[src/rtl/snake_key_direction.sv]
// Board KEY conditioning for the snake core: two-flop sync, per-key debounce,
// press-to-direction events with legality filtering, and an Avalon-MM event FIFO.
module snake_key_direction #(
  parameter int unsigned DEBOUNCE_CYCLES = 500000,
  parameter int unsigned FIFO_DEPTH      = 4,
  parameter int unsigned RESET_HEADING   = 1
) (
  input  logic        clk,
  input  logic        reset_n,
  input  logic [3:0]  key_n,
  input  logic [1:0]  avs_address,
  input  logic        avs_read,
  output logic [31:0] avs_readdata,
  input  logic        avs_write,
  input  logic [31:0] avs_writedata,
  output logic        irq
);

  localparam int unsigned CW = $clog2(DEBOUNCE_CYCLES);
  localparam int unsigned AW = (FIFO_DEPTH > 1) ? $clog2(FIFO_DEPTH) : 1;
  localparam logic [CW-1:0] CNT_LAST  = CW'(DEBOUNCE_CYCLES - 1);
  localparam logic [4:0]    DEPTH     = 5'(FIFO_DEPTH);
  localparam logic [1:0]    HEAD_INIT = 2'(RESET_HEADING);

  logic [3:0]    sync1, sync2, pressed_raw, deb, deb_q, press;
  logic [CW-1:0] cnt [4];

  logic [1:0]    mem [FIFO_DEPTH];
  logic [AW-1:0] wr_ptr, rd_ptr;
  logic [4:0]    count;
  logic          overflow, irq_en;
  logic [1:0]    heading;

  logic          has_cand, legal, empty, full;
  logic [1:0]    cand_dir;
  logic          pop, push, drop, flush, ctrl_wr, stat_wr;
  logic          unused_wd;

  assign pressed_raw = ~sync2;
  assign press       = deb & ~deb_q;
  assign empty       = (count == '0);
  assign full        = (count == DEPTH);
  assign irq         = irq_en && !empty;
  assign unused_wd   = ^{avs_writedata[31:10], avs_writedata[8:5]};

  // Lowest-index simultaneous press wins; the rest are discarded.
  always_comb begin
    has_cand = 1'b0;
    cand_dir = '0;
    for (int unsigned i = 0; i < 4; i++) begin
      if (press[i] && !has_cand) begin
        has_cand = 1'b1;
        cand_dir = 2'(i);
      end
    end
  end

  assign legal   = has_cand && (cand_dir != heading) && (cand_dir != (heading ^ 2'd2));
  assign ctrl_wr = avs_write && (avs_address == 2'd2);
  assign stat_wr = avs_write && (avs_address == 2'd1);
  assign flush   = ctrl_wr && avs_writedata[1];
  assign pop     = avs_read && (avs_address == 2'd0) && !empty;
  // A pop in the same cycle frees the slot, so a full FIFO still accepts the push.
  assign push    = legal && !flush && (!full || pop);
  assign drop    = legal && !flush && full && !pop;

  always_ff @(posedge clk) begin
    if (!reset_n) begin
      sync1 <= '0;
      sync2 <= '0;
      deb   <= '0;
      deb_q <= '0;
      for (int unsigned i = 0; i < 4; i++) cnt[i] <= '0;
    end else begin
      sync1 <= key_n;
      sync2 <= sync1;
      deb_q <= deb;
      for (int unsigned i = 0; i < 4; i++) begin
        if (pressed_raw[i] == deb[i]) begin
          cnt[i] <= '0;
        end else if (cnt[i] == CNT_LAST) begin
          deb[i] <= ~deb[i];
          cnt[i] <= '0;
        end else begin
          cnt[i] <= cnt[i] + 1'b1;
        end
      end
    end
  end

  always_ff @(posedge clk) begin
    if (reset_n && push) mem[wr_ptr] <= cand_dir;
  end

  always_ff @(posedge clk) begin
    if (!reset_n) begin
      wr_ptr   <= '0;
      rd_ptr   <= '0;
      count    <= '0;
      overflow <= 1'b0;
      irq_en   <= 1'b0;
      heading  <= HEAD_INIT;
    end else begin
      if (flush) begin
        wr_ptr   <= '0;
        rd_ptr   <= '0;
        count    <= '0;
        overflow <= 1'b0;
      end else begin
        if (push) wr_ptr <= wr_ptr + 1'b1;
        if (pop)  rd_ptr <= rd_ptr + 1'b1;
        count <= count + {4'b0, push} - {4'b0, pop};
        if (drop)
          overflow <= 1'b1;
        else if (stat_wr && avs_writedata[9])
          overflow <= 1'b0;
      end
      if (ctrl_wr) irq_en <= avs_writedata[0];
      if (push)
        heading <= cand_dir;
      else if (ctrl_wr && avs_writedata[4])
        heading <= avs_writedata[3:2];
    end
  end

  always_ff @(posedge clk) begin
    if (!reset_n) begin
      avs_readdata <= '0;
    end else if (avs_read) begin
      case (avs_address)
        2'd0:    avs_readdata <= empty ? '0 : {1'b1, 29'd0, mem[rd_ptr]};
        2'd1:    avs_readdata <= {18'd0, heading, full, empty, overflow, count, deb};
        2'd2:    avs_readdata <= {31'd0, irq_en};
        default: avs_readdata <= '0;
      endcase
    end
  end

endmodule
[config.mk]
export PLATFORM = asap7
export DESIGN_NAME = snake_key_direction
export DESIGN_NICKNAME = d
export VERILOG_FILES = /design/src/rtl/snake_key_direction.sv
export SDC_FILE = /design/constraint.sdc
export NUM_CORES = 1
export LEC_CHECK = 0
export BUFFER_PORTS_ARGS = -buffer_cell BUFx4_ASAP7_75t_R
export CELL_PAD_IN_SITES_DETAIL_PLACEMENT = 1
export CELL_PAD_IN_SITES_GLOBAL_PLACEMENT = 2
export CORE_ASPECT_RATIO = 0.6
export CORE_MARGIN = 0.5
export CORE_UTILIZATION = 41
export CORNER = BC
export DETAILED_ROUTE_END_ITERATION = 8
export PLACE_DENSITY_LB_ADDON = 0.05
export SYNTH_ARGS = -nofsm -noshare
export SYNTH_HDL_FRONTEND = slang
export SYNTH_SLANG_ARGS = --single-unit
[constraint.sdc]
# times in ps, capacitances in fF
create_clock -name clk -period 670 [get_ports clk]
set_clock_uncertainty 5 [all_clocks]
set_input_delay 67 -clock clk [delete_from_list [all_inputs] [get_ports clk]]
set_output_delay 67 -clock clk [all_outputs]
set_load 2 [all_outputs]
==> results of run 1 <==
==> worst max-delay path by stage <==
stage,start,endpoint,slack [ps],depth (start not counted)
2_1_floorplan,count[1],count[2],381,10
3_3_place_gp,avs_address[0],count[2],353,11
3_5_place_dp,avs_address[0],count[2],353,11
4_1_cts,deb[3],count[2],371,10
5_1_grt,deb[3],count[2],361,10
6_report,deb[3],count[2],370,10
==> area by class of cell <==
| type | instances | area share (%) |
|---|---|---|
| sequential | 130 | 41.2 |
| clock buffer | 28 | 6.17 |
| tap | 80 | 2.54 |
| multi-input combinational | 401 | 43.0 |
| timing repair buffer | 31 | 3.44 |
| tie | 17 | 0.809 |
| clock inverter | 4 | 0.317 |
| inverter | 53 | 2.52 |
==> critical path, delay by kind of cell, from the launching register on <==
family	cells	cell delay, ps
compound gates	3	76
simple gates	2	38
flops	1	45
xor+xnor	3	88
fa+ha+maj	1	20
buf+inv	1	15
==> metrics by stage <==
step           instances  total power (µW)  worst slack (ps)
6_report             744               690               370
5_1_grt              744               707               361
4_1_cts              744               695               371
3_5_place_dp         712               339               353
3_3_place_gp         712               339               353
2_1_floorplan        632               335               381
==> synthesized netlist by cell type, drive strengths merged <==
| cell | instances | area, µm² |
|---|---|---|
| AOI21 | 1 | 0.117 |
| AO21 | 13 | 1.14 |
| OAI22 | 12 | 1.75 |
| FA | 1 | 0.204 |
| AND5 | 5 | 0.583 |
| AND4 | 11 | 1.12 |
| OA211 | 14 | 1.63 |
| NOR2 | 15 | 1.31 |
| XNOR2 | 9 | 1.44 |
| INV | 53 | 2.32 |
| OAI21 | 15 | 1.75 |
| NAND2 | 73 | 6.39 |
| BUF | 31 | 2.26 |
| DFFHQN | 130 | 37.9 |
| XOR2 | 11 | 1.76 |
| AO22 | 1 | 0.131 |
| AND3 | 78 | 6.84 |
| OR4 | 19 | 1.95 |
| OR2 | 28 | 2.54 |
| OR5 | 4 | 0.467 |
| TIELO | 1 | 0.0437 |
| OR3 | 44 | 3.89 |
| OA21 | 13 | 1.33 |
| AND2 | 32 | 2.80 |
| NOR3 | 1 | 0.160 |
| AOI221 | 1 | 0.204 |
==> cell families after synthesis <==
kind of cell / Yosys count / synth area share, %
AND/OR/NAND/NOR: 310 / 34.2
flip-flops: 130 / 46.2
buffers and inverters: 84 / 5.58
AO/OA/AOI/OAI: 70 / 9.81
XOR/XNOR: 20 / 3.91
adder cells (fa/ha/maj): 1 / 0.249
other: 1 / 0.0533
==> power by group <==
| part | total (µW) | internal [µW] | switching (µW) |
|---|---|---|---|
| sequential | 303 | 298 | 4.58 |
| combinational | 27.6 | 12.8 | 14.7 |
| clock | 360 | 237 | 122 |
| total | 690 | 548 | 142 |
==> per-layer routing <==
layer	vias up	global-route usage (%)	wire (µm)	part of all wire [%]
M1	2134	-	-	-
M2	2885	21.2	718	49
M3	164	14.8	641	44
M4	46	3.07	77	5.3
M5	0	2.06	26	1.8
M6	0	0	0	0
M7	-	0	0	0
==> state kept, by name, summed over array words and instances (netlist names), named ones only <==
name and flops:
avs_readdata 15, cnt 76, count 5, deb 4, deb_q 4, heading 2, irq_en 1, mem 8
overflow 1, rd_ptr 2, sync1 4, sync2 4, wr_ptr 2
==> flow_metrics.tcl, run 1 <==
set metrics [dict create \
    r2r_cells 10 \
    rrSetupSlack_ps 370 \
    clockBufferDepth 2 \
    postCtsSetupBuffers 0 \
    clock-root-buffer "BUFx4" \
    crit_slowest_cell "DFFHQNx1" \
    dr.first_iter.drc_count 157 \
    clk_pin_slew_ps 11 \
    syn_area_um2 82.0 \
    fmax_mhz 3330 \
    maxSlewViolCount 0 \
    ios 75 \
    layout_common_cells "DFFHQNx1 (130), AND3x1 (77), NAND2x1 (73)" \
    multiInputGateArea_um2 39.5 \
    slowest_delay_ps 45 \
    p_leak_uw 0.0598 \
    r2r_start "deb[3]" \
    wire_per_inst_um 1.97 \
    gp_congestion 0.539 \
    tightestPinTransition_ps 124 \
    outcome "finished clean" \
    cts_resized 0 \
    crit_type "reg2reg" \
    initial_core_util_pct 41.7 \
    setup_viol 0 \
    dr_total_vias 5229 \
    setup-tns-final_ps 0 \
    nFillCells 1227 \
    timing.hold.ws_ps 17.4 \
    htreeDepth 4 \
    grt.total_usage_pct 8.36 \
    grt_pass1_wl_um 2430 \
    ir_worst_vdd_uv 2780 \
    clock_latency_ps 62 \
    final_common_cell "DFFHQNx1" \
    hpwl_um 1050 \
    dpl_cell_area_um2 86.0 \
    critPathLaunchType "register" \
    required_ps 716 \
    synth_area_per_cell_um2 0.133 \
    regArea_um2 37.9 \
    grt_pass1_vias 5135 \
    drt-total-wl_um 1460 \
    layout-drive-gt1-share_pct 26.4 \
    io_buffers 31 \
    stdcell_area_um2 91.9 \
    synth_cell_types 30 \
    cts_inserted_buffers 17 \
    syn_inst 616 \
    routed_via_density 7.03 \
    hold_viol 0 \
    yosysSeqAreaShare_pct 46.2 \
    clock-sinks 130 \
    reg2reg_to "count[2]" \
    fp.dieArea_um2 230 \
    min_from "key_n[0]" \
    slew_headroom_pct 61.1 \
    hp-class "in2reg" \
    cap_violations 0 \
    die_x_um 19.3 \
    path_cells "INVx1, OA211x2, OA21x2, XNOR2x2, AND4x1, OA21x2, FAx1, XOR2x2, XNOR2x2, NOR2x1" \
    syn2layout_area_growth_pct 12.1 \
    hold_path_end "sync1[0]" \
    rows 40 \
    dieHeight_um 12.0 \
    grt_max_degree 28 \
    detail-route-antenna-nets 0 \
    power_density_nw_per_um2 7510 \
    synth-seq-cells 130 \
    post-route-period-util_pct 44.8 \
    worst_ep_arrival_time_ps 347 \
    cts_tree "built" \
    worstPathMaxFanout 7 \
    yosys_warnings 1 \
    fin_util_pct 46.8 \
    post-route-min-period_ps 300 \
    nets 694 \
    dr.pass1.iters 3 \
    grt_overflow_total 0 \
    drc 0 \
    min_path_cells 2 \
    fp.coreArea_um2 197 \
    end_kind "register" \
    hold_buffers 0 \
    diodes 0 \
    rsz0062_at_grt "false" \
]
No activity file was read; power rests on OpenSTA's default activity.
==> inputs of run 2 (changes only) <==
CORE_UTILIZATION = 35   (was 41)
clock period = 250 ps   (was 670 ps; I/O delays follow)
==> run 2 against run 1 <==
  * The flow now finishes with violations (setup timing)
  * First-iteration DRC count shrank 16%
  * Maximum frequency is 14% higher
  * Register-to-register slack worse by 380 ps
  * Cell area up 9.0%
  * Sequential share of layout area is 3.4 points lower
  * Count of clock-buffer cells in the layout is 1 higher
==> flow_metrics.tcl, run 2 (synthesis gave the netlist of run 1 again) <==
set metrics [dict create \
    ios 75 \
    die_x_um 20.8 \
    clk_pin_slew_ps 11 \
    syn2layout_area_growth_pct 22.1 \
    fp.dieArea_um2 267 \
    dr.pass1.iters 4 \
    gp_congestion 0.553 \
    power.internal_uw 1520 \
    diodes 0 \
    drt-total-wl_um 1610 \
    clockBufferDepth 2 \
    min_path_cells 3 \
    worst_ep_arrival_time_ps 309 \
    dieHeight_um 12.9 \
    combinationalPowerShare_pct 5.5 \
    initial_core_util_pct 35.9 \
    slew_headroom_pct 63.4 \
    cts_tree "built" \
    clkPwrFrac_pct 52.3 \
    crit_type "reg2reg" \
    violations "setup timing" \
    final_common_cell "DFFHQNx1" \
    layout-drive-gt1-share_pct 35.8 \
    rsz0062_at_grt "true" \
    setup_slack_ps -12.5 \
    detail-route-antenna-nets 0 \
    nFillCells 1403 \
    clock-sinks 130 \
    fp.coreArea_um2 229 \
    io_buffers 31 \
    dpl.cell_count 786 \
    setup-tns-final_ps -22.5 \
    crit_slowest_cell "DFFHQNx1" \
    path_cells "INVx2, OA211x2, OA21x2, XNOR2x2, AND4x1, OA21x2, FAx1, XOR2x2, XNOR2x2, NOR2x1" \
    end_kind "register" \
    power_density_nw_per_um2 19100 \
    worstPathMaxFanout 4 \
    post-route-period-util_pct 105 \
    htreeDepth 4 \
    clock_latency_ps 62 \
    slowest_delay_ps 41 \
    clock-root-buffer "BUFx4" \
    fmax_mhz 3810 \
    grt_pass1_wl_um 2650 \
    hpwl_um 1190 \
    tightestPinTransition_ps 117 \
    power.total_uw 1910 \
    grt_max_degree 17 \
    layout_common_cells "DFFHQNx1 (130), AND3x1 (76), NAND2x1 (73)" \
    grt_pass1_vias 5597 \
    nets 788 \
    wire_per_inst_um 1.91 \
    post-route-min-period_ps 262 \
    p_leak_uw 0.0704 \
    finalNonFillerCells 844 \
    crit_family "XOR/XNOR gates" \
    cap_violations 0 \
    grt_overflow_total 0 \
    largest-register "cnt" \
    grt.total_usage_pct 7.81 \
    required_ps 297 \
    hold_viol 0 \
    ir_worst_vdd_uv 7900 \
    p_sw_share_pct 20.4 \
    pre_cts_slack_ps -18.8 \
    dr_total_vias 5564 \
    critPathBufInv 1 \
    dr.first_iter.drc_count 132 \
    rows 43 \
    cts_inserted_buffers 17 \
    routed_via_density 6.59 \
    critPathLaunchType "register" \
    largest_reg_flops 76 \
    power.switching_uw 390 \
    maxSlewViolCount 0 \
    drc 0 \
    p_seq_share_pct 42.2 \
    cp.depth 10 \
    r2r_cells 10 \
    setup_viol 2 \
    outcome "finished, violations left" \
    fin_util_pct 43.8 \
    hp-class "in2reg" \
    top_regs "cnt (76), avs_readdata (15), mem (8)" \
]
==> run 2: changes by cell type in the layout (fill, tap and decap cells not counted), sizes merged <==
cell and delta:
INV -1, BUF +95
==> run 2: routing by layer <==
layer  track usage, %  routed length [µm]  share of wire, %
M2               20.3                 811                50
M7                  0                   0                 0
M4               2.49                  70               4.3
M6                  0                   0                 0
M5               2.06                  38               2.4
M3               13.5                 692                43
==> run 2: worst reg2reg max path: stages, from the launching register on <==
cell,delay [ps]
DFFHQNx1,41
INVx2,10
OA211x2,27
OA21x2,22
XNOR2x2,24
AND4x1,24
OA21x2,19
FAx1,20
XOR2x2,29
XNOR2x2,25
NOR2x1,7
==> run 2: path summary, 6_finish.rpt <==
| path | startpoint | endpoint | slack, ps |
|---|---|---|---|
| max | deb[3] | count[2] | -12 |
| max reg2reg | deb[3] | count[2] | -12 |
| min | reset_n | deb_q[3] | 3 |
| min reg2reg | sync1[3] | sync2[3] | 28 |
==> run 2: cell type report <==
class                           count  area [µm²]  share of cell area, %
Clock buffer                       29        5.95                   5.94
Tap cell                           86        2.51                   2.50
Tie cell                           17       0.744                  0.742
Inverter                           53        2.33                   2.33
Sequential cell                   130        37.9                   37.8
Multi-Input combinational cell    401        39.5                   39.4
Timing Repair Buffer              125        11.0                   11.0
Clock inverter                      3       0.219                  0.218
==> run 2: stage by stage <==
stage,instance area (µm²),hold slack (ps)
global route,100,0.156
detailed placement,92.1,28.1
finish,100,3.24
global placement,92.1,28.3
floorplan,82.8,22.2
CTS,100,0.305
==> run 2: power by group through the flow <==
stage / combinational, µW / clock (µW) / sequential [µW]
floorplan: 65.8 / 0 / 833
global placement: 96.2 / 0 / 829
detailed placement: 96.6 / 0 / 829
CTS: 105 / 1010 / 805
global route: 110 / 1040 / 805
finish: 105 / 999 / 805
==> run 2: what timing repair did <==
action                     CTS  global route
pin swaps                    1             3
setup buffers                0             1
setup endpoints to repair    2             2
hold buffers                25             0
gates resized for setup      1             0
hold endpoints to repair    20             0
==> inputs of run 3 (changes only) <==
CELL_PAD_IN_SITES_DETAIL_PLACEMENT = not set   (was 1)
CELL_PAD_IN_SITES_GLOBAL_PLACEMENT = not set   (was 2)
CORE_UTILIZATION = 41   (was 35)
==> run 3 against run 2 <==
  * The run still ends with setup timing unresolved
  * Cell area decreased by 0.96%
  * Core utilization increased by 6.7 points
  * Setup slack improved by 0.56 ps
  * Sequential share of layout area increased by 0.37 points
  * First-iteration DRC count decreased by 44%
  * Total power decreased by 4.1%
  * Final cell count decreased by 1.1%
  * Largest power group unchanged
  * Highest routed layer unchanged
==> flow_metrics.tcl, run 3 (synthesis gave the netlist of run 1 again) <==
set metrics [dict create \
    rsz0062_at_grt "true" \
    tightestPinTransition_ps 122 \
    post-route-period-util_pct 105 \
    outcome "finished, violations left" \
    p_leak_uw 0.0693 \
    detail-route-antenna-nets 0 \
    initial_core_util_pct 41.7 \
    grt_max_degree 19 \
    maxSlewViolCount 0 \
    clock-sinks 130 \
    route.m3.wl_um 607 \
    violations "setup timing" \
    wire_per_inst_um 1.75 \
    m2Wirelength_um 735 \
    crit_type "reg2reg" \
    slew_headroom_pct 61.8 \
    timing.hold.ws_ps 3.82 \
    dr.pass1.iters 4 \
    clock_latency_ps 63 \
    fp.coreArea_um2 197 \
    dpl_cell_area_um2 91.3 \
    min_path_cells 4 \
    setup_viol 2 \
    gp_congestion 0.533 \
    cts_inserted_buffers 17 \
    dpl.cell_count 773 \
    fmax_mhz 3820 \
    drt-total-wl_um 1470 \
    power_density_nw_per_um2 18400 \
    syn2layout_area_growth_pct 21.0 \
    stdcell_area_um2 99.2 \
    rows 40 \
    layout_common_cells "DFFHQNx1 (130), AND3x1 (76), NAND2x1 (73)" \
    hold_viol 0 \
    end_kind "register" \
    grt_overflow_total 0 \
    cap_violations 0 \
    power.internal_uw 1440 \
    ir_worst_vdd_uv 4930 \
    hpwl_um 1050 \
    io_buffers 31 \
    ios 75 \
    pre_cts_slack_ps -18.1 \
    dr.first_iter.drc_count 74 \
    p_sw_share_pct 21.1 \
    post-route-min-period_ps 262 \
    critPathLaunchType "register" \
    clockBufferDepth 2 \
    p_seq_share_pct 44.0 \
    finalNonFillerCells 835 \
    hp-class "in2reg" \
    worstPathMaxFanout 3 \
    largest_reg_flops 76 \
    grt.total_usage_pct 8.39 \
    dr_wl_m4_um 90 \
    largest-register "cnt" \
    worst_ep_arrival_time_ps 309 \
    top_layer_used "M5" \
    combinationalPowerShare_pct 5.7 \
    dr_total_vias 5590 \
    r2r_cells 10 \
    dieHeight_um 12.0 \
    nets 785 \
    layout-drive-gt1-share_pct 35.5 \
    diodes 0 \
    required_ps 297 \
    clkPwrFrac_pct 50.3 \
    drc 0 \
    clk_pin_slew_ps 11 \
    grt_pass1_wl_um 2420 \
    grt_pass1_vias 5231 \
    fin_util_pct 50.5 \
    fp.dieArea_um2 230 \
    clock-root-buffer "BUFx4" \
    die_x_um 19.3 \
    setup_slack_ps -11.9 \
    cts_tree "built" \
    power.switching_uw 387 \
    routed_via_density 6.69 \
    final_common_cell "DFFHQNx1" \
    htreeDepth 4 \
    top_regs "cnt (76), avs_readdata (15), mem (8)" \
]
## run 3: cell count changes in the layout (fill, tap and decap cells not counted)
cell and change:
BUFx2 +3, BUFx3 -4, BUFx12 -1, BUFx4f -1
INVx3 -1, BUFx24 -1, INVx5 +2
## run 3: worst paths after layout
kind | slack (ps) | from | to
worst max-delay path | -12 | deb[3] | count[2]
worst min-delay path | 4 | avs_write | overflow
worst max register to register | -12 | deb[3] | count[2]
worst min register to register | 26 | sync1[2] | sync2[2]
## run 3: power by group through the flow
stage / clock (µW) / sequential, µW / combinational (µW)
after global routing: 961 / 805 / 109
after CTS: 934 / 806 / 104
after global placement: 0 / 829 / 94.7
after floorplan: 0 / 833 / 65.8
after detailed placement: 0 / 829 / 95.1
final: 921 / 805 / 104
## run 3: metal layers
metal	track usage [%]	up-vias
M1	-	2316
M2	22.2	3040
M3	13.8	191
M4	3.43	43
M5	2.02	0
M6	0	0
M7	0	-
## run 3: repair_timing
action | CTS | global route
gates resized for setup | 1 | 0
setup buffers | 1 | 3
hold buffers | 26 | 0
pin swaps | 6 | 3
endpoints found under the hold margin | 20 | 0
endpoints found under the setup margin | 2 | 3
## run 3: final cells by class
type,count,area [µm²]
tie cells,17,0.744
flip-flops and latches,130,37.9
well taps,80,2.33
fillers,998,97.3
multi-input cells,401,39.5
repair buffers,122,10.7
inverters,53,2.33
clock inverters,4,0.350
clock buffers,28,5.31
## run 3: critical path, stage by stage (launching register included)
cell      delay, ps
DFFHQNx1         41
INVx2             8
OA211x2          27
OA21x2           21
XOR2x2           21
OA21x2           20
OA21x2           19
FAx1             24
XOR2x2           31
XNOR2x2          25
NOR2x1            7
## run 3: stage by stage
| stage | power (µW) | setup TNS (ps) |
|---|---|---|
| 3_5_place_dp | 924 | -32.6 |
| 6_report | 1830 | -21.5 |
| 4_1_cts | 1840 | -19.7 |
| 5_1_grt | 1880 | -36.8 |
| 3_3_place_gp | 924 | -32.0 |
| 2_1_floorplan | 898 | -127 |
